`src/rtl/move_cmd_gen.sv`:
```
// move_cmd_gen: turns raw pushbuttons into debounced, arbitrated valid/ready move requests.
// Define MOVE_REPEAT_EN to auto-repeat a move while its direction button stays held.
module move_cmd_gen #(
    parameter int DEBOUNCE_CYCLES = 1_000_000,
    parameter int REPEAT_DELAY    = 50_000_000,
    parameter int REPEAT_PERIOD   = 20_000_000
) (
    input  logic       clock,
    input  logic       reset_n,
    input  logic       btnU,
    input  logic       btnD,
    input  logic       btnL,
    input  logic       btnR,
    input  logic       btnC,
    input  logic       move_ready,
    output logic       move_valid,
    output logic [1:0] move_dir,
    output logic       check_pulse
);
    localparam int NUM_BTN = 5;
    localparam int BTN_C   = 4;
    localparam int DB_W    = $clog2(DEBOUNCE_CYCLES + 1);
    localparam logic [DB_W-1:0] DB_LAST = DB_W'(DEBOUNCE_CYCLES - 1);

    typedef enum logic [1:0] {IDLE, SEND, HOLD} state_t;

    // Bit index equals the move_dir code, so the held button is deb_q[dir_q].
    logic [NUM_BTN-1:0] raw;
    assign raw = {btnC, btnL, btnD, btnR, btnU};

    logic [NUM_BTN-1:0]           sync1_q, sync1_d, sync2_q, sync2_d;
    logic [NUM_BTN-1:0]           deb_q, deb_d, deb_prev_q, deb_prev_d;
    logic [NUM_BTN-1:0][DB_W-1:0] db_cnt_q, db_cnt_d;
    logic [NUM_BTN-1:0]           press;

    state_t     state_q, state_d;
    logic [1:0] dir_q, dir_d;
    logic       dir_evt;
    logic [1:0] evt_dir;

`ifdef MOVE_REPEAT_EN
    localparam int RPT_W = $clog2(REPEAT_DELAY + 1);
    localparam logic [RPT_W-1:0] RPT_FIRST = RPT_W'(REPEAT_DELAY - 1);
    localparam logic [RPT_W-1:0] RPT_NEXT  = RPT_W'(REPEAT_PERIOD - 1);
    logic [RPT_W-1:0] rpt_cnt_q, rpt_cnt_d;
    logic             rpt_first_q, rpt_first_d;
`else
    logic unused_rpt_params;
    assign unused_rpt_params = ^{REPEAT_DELAY, REPEAT_PERIOD};
`endif

    always_comb begin
        sync1_d    = raw;
        sync2_d    = sync1_q;
        deb_prev_d = deb_q;
        deb_d      = deb_q;
        db_cnt_d   = db_cnt_q;
        for (int i = 0; i < NUM_BTN; i++) begin
            if (sync2_q[i] == deb_q[i]) begin
                db_cnt_d[i] = '0;
            end else if (db_cnt_q[i] == DB_LAST) begin
                deb_d[i]    = sync2_q[i];
                db_cnt_d[i] = '0;
            end else begin
                db_cnt_d[i] = db_cnt_q[i] + 1'b1;
            end
        end
    end

    assign press = deb_q & ~deb_prev_q;

    // Fixed priority U > R > D > L; losers are simply dropped.
    always_comb begin
        dir_evt = |press[3:0];
        evt_dir = 2'd0;
        if (press[0])      evt_dir = 2'd0;
        else if (press[1]) evt_dir = 2'd1;
        else if (press[2]) evt_dir = 2'd2;
        else if (press[3]) evt_dir = 2'd3;
    end

    always_comb begin
        state_d = state_q;
        dir_d   = dir_q;
`ifdef MOVE_REPEAT_EN
        rpt_cnt_d   = rpt_cnt_q;
        rpt_first_d = rpt_first_q;
`endif
        case (state_q)
            IDLE: begin
                if (dir_evt) begin
                    dir_d   = evt_dir;
                    state_d = SEND;
`ifdef MOVE_REPEAT_EN
                    rpt_first_d = 1'b1;
`endif
                end
            end
            SEND: begin
                if (move_ready) begin
                    state_d = HOLD;
`ifdef MOVE_REPEAT_EN
                    rpt_cnt_d = '0;
`endif
                end
            end
            HOLD: begin
                // Release wins over a repeat that would fire on the same cycle.
                if (!deb_q[dir_q]) begin
                    state_d = IDLE;
`ifdef MOVE_REPEAT_EN
                    rpt_cnt_d = '0;
`endif
                end else begin
`ifdef MOVE_REPEAT_EN
                    if (rpt_cnt_q == (rpt_first_q ? RPT_FIRST : RPT_NEXT)) begin
                        state_d     = SEND;
                        rpt_cnt_d   = '0;
                        rpt_first_d = 1'b0;
                    end else begin
                        rpt_cnt_d = rpt_cnt_q + 1'b1;
                    end
`endif
                end
            end
            default: state_d = IDLE;
        endcase
    end

    always_ff @(posedge clock or negedge reset_n) begin
        if (!reset_n) begin
            sync1_q    <= '0;
            sync2_q    <= '0;
            deb_q      <= '0;
            deb_prev_q <= '0;
            db_cnt_q   <= '0;
            state_q    <= IDLE;
            dir_q      <= 2'd0;
`ifdef MOVE_REPEAT_EN
            rpt_cnt_q   <= '0;
            rpt_first_q <= 1'b0;
`endif
        end else begin
            sync1_q    <= sync1_d;
            sync2_q    <= sync2_d;
            deb_q      <= deb_d;
            deb_prev_q <= deb_prev_d;
            db_cnt_q   <= db_cnt_d;
            state_q    <= state_d;
            dir_q      <= dir_d;
`ifdef MOVE_REPEAT_EN
            rpt_cnt_q   <= rpt_cnt_d;
            rpt_first_q <= rpt_first_d;
`endif
        end
    end

    assign move_valid  = (state_q == SEND);
    assign move_dir    = dir_q;
    assign check_pulse = press[BTN_C];

endmodule
```
`config.mk`:
```
export PLATFORM = asap7
export DESIGN_NAME = move_cmd_gen
export DESIGN_NICKNAME = d
export VERILOG_FILES = /design/src/rtl/move_cmd_gen.sv
export SDC_FILE = /design/constraint.sdc
export NUM_CORES = 1
export LEC_CHECK = 0
export BUFFER_PORTS_ARGS = -buffer_cell BUFx2_ASAP7_75t_R
export CELL_PAD_IN_SITES_DETAIL_PLACEMENT = 1
export CELL_PAD_IN_SITES_GLOBAL_PLACEMENT = 1
export CORE_MARGIN = 1
export CORE_UTILIZATION = 44
export CORNER = WC
export DETAILED_ROUTE_END_ITERATION = 12
export HOLD_SLACK_MARGIN = 3.0
export PLACE_DENSITY_LB_ADDON = 0.1
export SYNTH_ARGS = -nofsm -noshare
export SYNTH_HDL_FRONTEND = slang
export SYNTH_SLANG_ARGS = --single-unit
```
`constraint.sdc`:
```
# times in ps, capacitances in fF
create_clock -name clock -period 550 [get_ports clock]
set_input_delay 0 -clock clock [delete_from_list [all_inputs] [get_ports clock]]
set_output_delay 0 -clock clock [all_outputs]
set_load 2 [all_outputs]
```
## Word-level counts from Yosys, hierarchy flattened

Cells that the tools add are included.

- Equal/unequal tests: 15
- Shifts and indexed selects: 0
- $lt $le $gt $ge: 1
- Multiply operators: 0
- Reduce and logical (&&, ||, !) cells: 9
- Add/sub/neg operators: 5
- Divide/modulo/power cells: 0
- Mux-type cells: 20
- Bitwise gates (word level): 7

Operators by type and width:

| operator | count |
|---|---|
| 20-bit 2-to-1 mux | 10 |
| 20-bit by 1-bit adder with 20-bit output (second input constant) | 5 |
| 20-bit == test (second input constant) | 5 |
| 2-bit 2-to-1 mux | 7 |
| 2-bit AND reduction | 6 |
| 2-bit inequality test (second input constant) | 3 |
| 2-bit one-hot mux with 3 select lines | 1 |
| 5-bit bitwise AND | 1 |
| 1-bit == test | 5 |
| 1-bit NOT | 5 |
| 5-bit NOT | 1 |
| 2-bit by 4-bit less-than comparator with 1-bit output (second input constant) | 1 |
| 4-bit OR reduction | 1 |
| 3-bit AND reduction | 1 |
| 1-bit binary-select mux with 2-bit select | 1 |
| 2-bit by 1-bit == test with 1-bit output (second input constant) | 1 |
| 2-bit == test (second input constant) | 1 |
| 2-bit logical NOT | 1 |
| 1-bit 2-to-1 mux | 1 |

- ROM bits: 0
- Latch bits: 0
- Memories kept: 0
- Output and inout port bits: 4
- Bits in writable memories: 0
- Word-level logic and storage cells: 72
- Bits in registers: 124

## Logic depth before layout (Yosys ltp)

Gate-level depths: netlist of the first run.

- Depth in word-level cells: 6
- Mapped depth: 7
- Depth with buffers taken out: 5

## Worst setup path after synthesis of the first run

OpenSTA, ideal clock, no wires.

- Kind: flip-flop to flip-flop
- From: reg db_cnt_q[60] (netlist bit)
- To: reg db_cnt_q[77] (netlist bit)
- Period minus slack after synthesis: 519.2 ps
- Data arrival time: 485.7 ps
- Buffers on the path: 2
- Stages on the path, launching flop included: 8
- Slack: 30.8 ps
- Path through: DFFASRHQNx1 -> OR5x1 -> BUFx3 -> OR5x1 -> BUFx3 -> OR4x1 -> XOR2x2 -> AND2x4

RTL lines:

| what | line | text |
|---|---|---|
| from (decl) | 33 | `logic [NUM_BTN-1:0][DB_W-1:0] db_cnt_q, db_cnt_d;` |
| from (signal assigned) | 148 | `db_cnt_q <= db_cnt_d;` |

==> impl_metrics.env, run 1 <==
export IMPL_critical_path_buf_inv_count=0
export IMPL_cap_violations=0
export IMPL_timing_final_crit_share=0.925
export IMPL_ys_types=27
export IMPL_dieArea_um2=252
export IMPL_yosysTopAreaCell="DFFASRHQNx1"
export IMPL_relSlewSlack=0.496
export IMPL_cts_path_max_buffers=2
export IMPL_slew_viol_final=0
export IMPL_grt_max_degree=80
export IMPL_dpl_worst_slack_ps=47.9
export IMPL_worstPathRequired_ps=638
export IMPL_critPathTopFamily="simple AND/OR/NAND/NOR gates"
export IMPL_cp_start_kind="flip-flop"
export IMPL_min_period_ps=509
export IMPL_yosys_warnings=1
export IMPL_crit_path_top_delay_cell="DFFASRHQNx1"
export IMPL_worstSetupPathType="reg2reg"
export IMPL_ys_seq_elements=124
export IMPL_fp_row_count=51
export IMPL_vias=5363
export IMPL_cpMostUsedCell="OR5x1"
export IMPL_synth_cell_area_um2=84.7
export IMPL_timing_rr_start="db_cnt_q[61]"
export IMPL_crit_fanout=8
export IMPL_overflow=0
export IMPL_cellLeakagePower_nw=997
export IMPL_cts_made_buffers=17
export IMPL_die_h_um=15.9
export IMPL_gp_congestion=0.552
export IMPL_ir_drop_mv=1.48
export IMPL_cts_root_buf="BUFx4"
export IMPL_grt_pass1_vias=5338
export IMPL_die_w_um=15.9
export IMPL_fp_coreArea_um2=190
export IMPL_final_net_count=723
export IMPL_crit_start="db_cnt_q[61]"
export IMPL_wire_per_inst_um=1.76
export IMPL_start_util=0.445
export IMPL_grt_setup_unrepaired="false"
export IMPL_grtUsageTotal=0.0749
export IMPL_portBuffers=11
export IMPL_drt_total_wl_um=1460
export IMPL_skew_ps=8.67
export IMPL_critPathArrivalTime_ps=597
export IMPL_ant_nets=0
export IMPL_use_m2=0.166
export IMPL_grt_pass1_wl_um=2450
export IMPL_ys_seq_area_frac=0.555
export IMPL_worst_slack_ps=41.0
export IMPL_hold_class="in2reg"
export IMPL_m4_usage=0.0204
export IMPL_postSynthCellCount=528
export IMPL_htreeDepth=4
export IMPL_synthDominantCellAreaShare=0.555
export IMPL_place_detailed_hpwl_um=963
export IMPL_yosys_top_cells_area="DFFASRHQNx1 56%, AND3x1 6.9%, NAND2x1 6.0%"
export IMPL_path_cells="OR5x1, OR5x1, OR4x1, XOR2x2, AND2x4"
export IMPL_synthFlopType="DFFASRHQNx1"
export IMPL_avgSynthCellArea_um2=0.160
export IMPL_n_antenna_cell=0
export IMPL_hp_start="move_ready"
export IMPL_insertion_delay_ps=122
export IMPL_fin_setup_tns_ps=0
export IMPL_max_stage_delay_ps=112
export IMPL_via_per_inst=6.46
export IMPL_dr_pass1_iters=2
export IMPL_drive_above_1_share=0.247
export IMPL_setup_worst_path_end_class="flip-flop"
export IMPL_m3_usage=0.159
export IMPL_max_freq_mhz=1960
export IMPL_clk_pin_slew_ps=22
export IMPL_cts_tree="built"
export IMPL_busiest_layer="M2"
export IMPL_hold_viol=0
export IMPL_area_delta_synth_final_pct=20.1
export IMPL_cts_sinks=124
export IMPL_outcome="completed"
export IMPL_drc=0
export IMPL_synthArstFlopShare=1.00
export IMPL_drtIter0Drc=155
export IMPL_setup_viol=0
export IMPL_io_pins=12
export IMPL_power_total_mw=0.375
export IMPL_synth_commonest_cells="124 x DFFASRHQNx1, 67 x AND3x1, 58 x NAND2x1"
export IMPL_worstMarginPinSlew_ps=161
export IMPL_power_density_nw_per_um2=3690
export IMPL_synth_most_common_cell="DFFASRHQNx1"
worst paths after layout:
kind / end / slack (ps) / cells after the start
min reg2reg: sync2_q[1] / 68 / 1
max in group asynchronous: db_cnt_q[71] / 412 / 7
max: db_cnt_q[77] / 41 / 5
min in group asynchronous: db_cnt_q[72] / 25 / 6
max reg2reg: db_cnt_q[77] / 41 / 5
min: state_q[0] / 9 / 7
where the power goes:
group,total (mW),internal [mW],switching [mW],leakage [nW]
Combinational,0.0239,0.00858,0.0147,661
Clock,0.224,0.143,0.0809,103
Sequential,0.127,0.124,0.00293,233
Total,0.375,0.276,0.0985,997
final cells by class:
class                           instances  area (um^2)
Inverter                               42         1.84
Tie cell                              124         5.42
Multi-Input combinational cell        349         34.9
Timing Repair Buffer                   57         4.37
Tap cell                              102         2.97
Clock buffer                           28         4.94
Fill cell                            1241         88.6
Sequential cell                       124         47.0
Clock inverter                          4        0.292
state kept, by name (all words and copies together) (netlist names):
signal / flops
db_cnt_q: 100
deb_prev_d: 5
deb_prev_q: 5
move_dir: 2
state_q: 2
sync1_q: 5
sync2_q: 5
layout by cell type (no fill, tap or decap), types with 19 or more instances in the layout:
master	Yosys	final
TIEHIx1	1	124
OR3x1	34	34
XOR2x2	23	23
AND2x2	31	31
NAND2x1	58	58
INVx1	42	42
OAI21x1	23	23
AND3x1	67	67
BUFx2	9	58
OR2x2	19	19
OR4x1	30	30
DFFASRHQNx1	124	124
metal layers:
metal	routed length [um]	vias to the layer above	share of wire
M7	0	-	0
M6	0	0	0
M5	25	0	0.017
M4	70	20	0.048
M3	755	161	0.52
M2	608	3124	0.42
M1	-	2058	-
cell families (layout without fill, tap and decap cells):
group                     count (synthesis)  in the layout  synth area share
buffers and inverters                    54            131            0.0325
DFF                                     124            124             0.555
AOI/OAI and AO/OA                        45             45            0.0599
other                                     1            124          0.000517
xor gates and xnor gates                 29             29            0.0555
and+or+nand+nor                         275            275             0.296
through the flow:
stage,utilization,area (um^2),instances,hold slack [ps]
detailed placement,0.492,93.6,760,6.99
CTS,0.534,102,829,4.08
floorplan,-,90.0,651,-28.2
global route,0.534,102,830,3.69
global placement,0.492,93.6,760,6.95
finish,0.534,102,830,9.40
what timing repair did:
item | in CTS | in global routing
setup buffers | 0 | 0
hold buffers | 37 | 1
endpoints found under the hold margin | 90 | 1
setup endpoints to repair | 0 | 0
worst reg2reg max path: stages, from the launching register on:
cell and delay [ps]:
DFFASRHQNx1 112, OR5x1 83, OR5x1 110, OR4x1 84, XOR2x2 59, AND2x4 26
(Power assumes the default switching activity.)
==> run 2: changes to the inputs <==
==> constraint.sdc (replaced) <==
# times in ps, capacitances in fF
create_clock -name clock -period 490 [get_ports clock]
set_input_delay 0 -clock clock [delete_from_list [all_inputs] [get_ports clock]]
set_output_delay 0 -clock clock [all_outputs]
set_load 2 [all_outputs]
==> impl_metrics.env, run 2 (synthesis results as in run 1) <==
export IMPL_top_register="db_cnt_q"
export IMPL_place_detailed_hpwl_um=1030
export IMPL_ir_drop_mv=2.22
export IMPL_drive_above_1_share=0.274
export IMPL_critPathArrivalTime_ps=559
export IMPL_wire_per_inst_um=1.75
export IMPL_min_period_ps=473
export IMPL_via_per_inst=6.46
export IMPL_crit_fanout=5
export IMPL_skew_ps=9.16
export IMPL_hold_class="in2reg"
export IMPL_relSlewSlack=0.406
export IMPL_fp_coreArea_um2=190
export IMPL_cpMostUsedCell="OR5x1"
export IMPL_timing_final_crit_share=0.965
export IMPL_die_w_um=15.9
export IMPL_area_delta_synth_final_pct=22.6
export IMPL_n_antenna_cell=0
export IMPL_cts_sinks=124
export IMPL_vias=5532
export IMPL_path_cells="OR5x1, OR5x1, OR4x1, XOR2x2, AND2x4"
export IMPL_htreeDepth=4
export IMPL_die_h_um=15.9
export IMPL_power_density_nw_per_um2=4120
export IMPL_multi_input_area_um2=34.9
export IMPL_drc=0
export IMPL_ant_nets=0
export IMPL_cts_path_max_buffers=2
export IMPL_grt_pass1_vias=5442
export IMPL_io_pins=12
export IMPL_cts_root_buf="BUFx4"
export IMPL_worstSetupPathType="reg2reg"
export IMPL_setup_viol=0
export IMPL_grt_max_degree=74
export IMPL_cts_made_buffers=17
export IMPL_fin_setup_tns_ps=0
export IMPL_insertion_delay_ps=122
export IMPL_start_util=0.445
export IMPL_dr_pass1_iters=3
export IMPL_gp_congestion=0.576
export IMPL_grtUsageTotal=0.0776
export IMPL_hold_viol=0
export IMPL_max_stage_delay_ps=96
export IMPL_final_net_count=750
export IMPL_slew_viol_final=0
export IMPL_cp_start_kind="flip-flop"
export IMPL_cap_violations=0
export IMPL_clk_pin_slew_ps=22
export IMPL_dieArea_um2=252
export IMPL_grt_pass1_wl_um=2540
export IMPL_fin_util=0.545
export IMPL_drtIter0Drc=103
export IMPL_setup_worst_path_end_class="flip-flop"
export IMPL_fp_row_count=51
export IMPL_portBuffers=11
export IMPL_cts_tree="built"
export IMPL_overflow=0
export IMPL_worstMarginPinSlew_ps=190
export IMPL_largest_reg_flops=100
export IMPL_outcome="completed"
export IMPL_regArea_um2=47.0
export IMPL_fillers=1280
export IMPL_worstPathRequired_ps=576
export IMPL_cellLeakagePower_nw=1040
export IMPL_drt_total_wl_um=1500
export IMPL_grt_setup_unrepaired="false"
export IMPL_crit_path_top_delay_cell="DFFASRHQNx1"
export IMPL_max_freq_mhz=2110
export IMPL_layout_common_cells="124 x DFFASRHQNx1, 124 x TIEHIx1, 82 x BUFx2, 67 x AND3x1, 58 x NAND2x1"
-- run 2: area by class of cell --
type                            count  area share
Tie cell                          124      0.0522
Clock inverter                      7     0.00548
Tap cell                          102      0.0286
Sequential cell                   124       0.453
Inverter                           42      0.0177
Clock buffer                       25      0.0463
Timing Repair Buffer               84      0.0611
Multi-Input combinational cell    349       0.336
-- run 2: path summary, 6_finish.rpt --
path / startpoint / end / slack [ps] / cells past startpoint
max: db_cnt_q[64] / db_cnt_q[77] / 17 / 5
min: move_ready / state_q[0] / 10 / 7
max reg2reg: db_cnt_q[64] / db_cnt_q[77] / 17 / 5
min reg2reg: sync1_q[1] / sync2_q[1] / 68 / 1
max in group asynchronous: reset_n / db_cnt_q[2] / 381 / 6
min in group asynchronous: reset_n / db_cnt_q[69] / 17 / 6
-- run 2: what timing repair did --
item / in CTS / in global routing
hold endpoints to repair: 80 / 0
hold buffers: 35 / 0
setup buffers: 0 / 0
-- run 2: power breakdown --
part           switching (mW)  total [mW]  internal (mW)
Clock                  0.0935       0.256          0.163
Combinational          0.0183      0.0299         0.0109
Sequential            0.00185       0.141          0.139
-- run 2: critical path: cells and delay by family (launching register included) --
kind	cells	cell delay (ps)
xor gates and xnor gates	1	58
DFF	1	96
and+or+nand+nor	4	283
-- run 2: per-stage QoR --
step           std cells  area, um^2  power, mW  hold WS [ps]  worst slack [ps]
5_1_grt              857         104      0.442          6.45              4.68
3_3_place_gp         790        95.8      0.170          6.71              31.4
6_report             857         104      0.427          9.74              17.1
3_5_place_dp         790        95.8      0.170          7.12              21.2
2_1_floorplan        651        90.0      0.161         -28.2             -23.6
4_1_cts              857         104      0.431          5.25              18.0
-- run 2: routing by layer --
| metal | GRT usage | up-vias | wire length, um | part of all wire |
|---|---|---|---|---|
| M5 | 0.0171 | 0 | 19 | 0.013 |
| M1 | - | 2113 | - | - |
| M7 | 0 | - | 0 | 0 |
| M6 | 0 | 0 | 0 | 0 |
| M2 | 0.177 | 3253 | 604 | 0.40 |
| M3 | 0.164 | 149 | 798 | 0.53 |
| M4 | 0.0208 | 17 | 79 | 0.053 |
==> run 3: changes to the inputs <==
--- a/config.mk
+++ b/config.mk
@@ -8,8 +8,9 @@
 export BUFFER_PORTS_ARGS = -buffer_cell BUFx2_ASAP7_75t_R
 export CELL_PAD_IN_SITES_DETAIL_PLACEMENT = 1
 export CELL_PAD_IN_SITES_GLOBAL_PLACEMENT = 1
+export CORE_ASPECT_RATIO = 1.25
 export CORE_MARGIN = 1
-export CORE_UTILIZATION = 44
+export CORE_UTILIZATION = 52
 export CORNER = WC
 export DETAILED_ROUTE_END_ITERATION = 12
 export HOLD_SLACK_MARGIN = 3.0
==> impl_metrics.env, run 3 (synthesis results as in run 1) <==
export IMPL_placed_cell_area_um2=95.5
export IMPL_timing_rr_start="db_cnt_q[63]"
export IMPL_routedLengthm2_um=546
export IMPL_fp_coreArea_um2=159
export IMPL_fp_row_count=52
export IMPL_io_pins=12
export IMPL_dr_wl_m4_um=82
export IMPL_via_per_inst=6.44
export IMPL_overflow=0
export IMPL_outcome="completed"
export IMPL_die_h_um=16.3
export IMPL_crit_fanout=4
export IMPL_slew_viol_final=0
export IMPL_worstPathRequired_ps=577
export IMPL_setup_worst_path_end_class="flip-flop"
export IMPL_start_util=0.532
export IMPL_path_cells="OR5x1, OR5x1, OR4x1, XOR2x2, AND2x4"
export IMPL_grtUsageTotal=0.0906
export IMPL_power_total_mw=0.421
export IMPL_relSlewSlack=0.500
export IMPL_worstSetupPathType="reg2reg"
export IMPL_max_freq_mhz=2100
export IMPL_cp_start_kind="flip-flop"
export IMPL_critPathArrivalTime_ps=563
export IMPL_min_period_ps=476
export IMPL_drc=0
export IMPL_cts_made_buffers=17
export IMPL_cts_sinks=124
export IMPL_hold_class="in2reg"
export IMPL_timing_final_crit_share=0.972
export IMPL_cts_setup_buffers=0
export IMPL_setup_viol=0
export IMPL_worstMarginPinSlew_ps=160
export IMPL_die_w_um=13.4
export IMPL_crit_start="db_cnt_q[63]"
export IMPL_postCtsHoldBufs=36
export IMPL_crit_path_top_delay_cell="DFFASRHQNx1"
export IMPL_fin_setup_tns_ps=0
export IMPL_dr_pass1_iters=3
export IMPL_wl_m3_um=867
export IMPL_cts_tree="built"
export IMPL_cts_path_max_buffers=2
export IMPL_grt_pass1_vias=5541
export IMPL_skew_ps=8.81
export IMPL_largest_reg_flops=100
export IMPL_top_register="db_cnt_q"
export IMPL_ant_nets=0
export IMPL_grt_setup_unrepaired="false"
export IMPL_wire_per_inst_um=1.77
export IMPL_cpMostUsedCell="OR5x1"
export IMPL_holdWs_ps=9.01
export IMPL_grt_pass1_wl_um=2590
export IMPL_hp_start="btnU"
export IMPL_ir_drop_mv=1.72
export IMPL_drtIter0Drc=81
export IMPL_final_net_count=746
export IMPL_clk_pin_slew_ps=21
export IMPL_vias=5504
export IMPL_cellLeakagePower_nw=1030
export IMPL_power_density_nw_per_um2=4070
export IMPL_cts_root_buf="BUFx4"
export IMPL_fin_area_um2=104
export IMPL_htreeDepth=4
export IMPL_insertion_delay_ps=123
export IMPL_grt_max_degree=72
export IMPL_hold_viol=0
export IMPL_drt_total_wl_um=1520
export IMPL_dieArea_um2=218
export IMPL_place_detailed_hpwl_um=1030
export IMPL_drive_above_1_share=0.270
export IMPL_gp_congestion=0.553
export IMPL_area_delta_synth_final_pct=22.3
export IMPL_max_stage_delay_ps=104
export IMPL_layout_common_cells="124 x DFFASRHQNx1, 124 x TIEHIx1, 75 x BUFx2, 67 x AND3x1, 58 x NAND2x1"
export IMPL_portBuffers=11
export IMPL_n_antenna_cell=0
export IMPL_cap_violations=0
==> run 3: changes by cell type in the layout (fill, tap and decap cells not counted) <==
cell	change
BUFx10	-2
BUFx2	-7
BUFx3	+2
BUFx8	+2
INVx4	+2
INVx5	-1
==> run 3: per-layer routing <==
metal,track usage,part of all wire
M6,0,0
M3,0.207,0.57
M7,0,0
M2,0.188,0.36
M4,0.0247,0.054
M5,0.0192,0.013
==> run 3: layout make-up <==
class | count | area (um^2)
Inverter | 42 | 1.84
Clock inverter | 8 | 0.642
Fill cell | 1140 | 55.7
Tie cell | 124 | 5.42
Tap cell | 104 | 3.03
Clock buffer | 24 | 4.58
Sequential cell | 124 | 47.0
Timing Repair Buffer | 80 | 6.18
Multi-Input combinational cell | 349 | 34.9
==> run 3: report_power, final <==
part	total [mW]	switching, mW	internal (mW)
sequential	0.141	0.00187	0.139
combinational	0.0303	0.0185	0.0112
clock	0.250	0.0944	0.155
==> run 3: final timing paths <==
kind / depth (start not counted) / slack [ps] / endpoint
max: 5 / 14 / db_cnt_q[77]
max in group asynchronous: 6 / 400 / db_cnt_q[8]
max reg2reg: 5 / 14 / db_cnt_q[77]
min reg2reg: 1 / 64 / sync2_q[3]
min in group asynchronous: 6 / 20 / db_cnt_q[32]
min: 6 / 9 / sync1_q[0]
==> run 3: worst max-delay path: cells and delay by family (launching register included) <==
family / cells / cell delay, ps
AND/OR/NAND/NOR: 4 / 278
flip-flops: 1 / 104
XOR/XNOR: 1 / 58
==> run 3: stage by stage <==
step | utilization | worst slack (ps) | std cells
detailed placement | 0.600 | 23.3 | 787
finish | 0.650 | 13.6 | 855
global route | 0.650 | 0.726 | 855
CTS | 0.650 | 17.5 | 855
global placement | 0.600 | 34.6 | 787
floorplan | - | -23.6 | 651
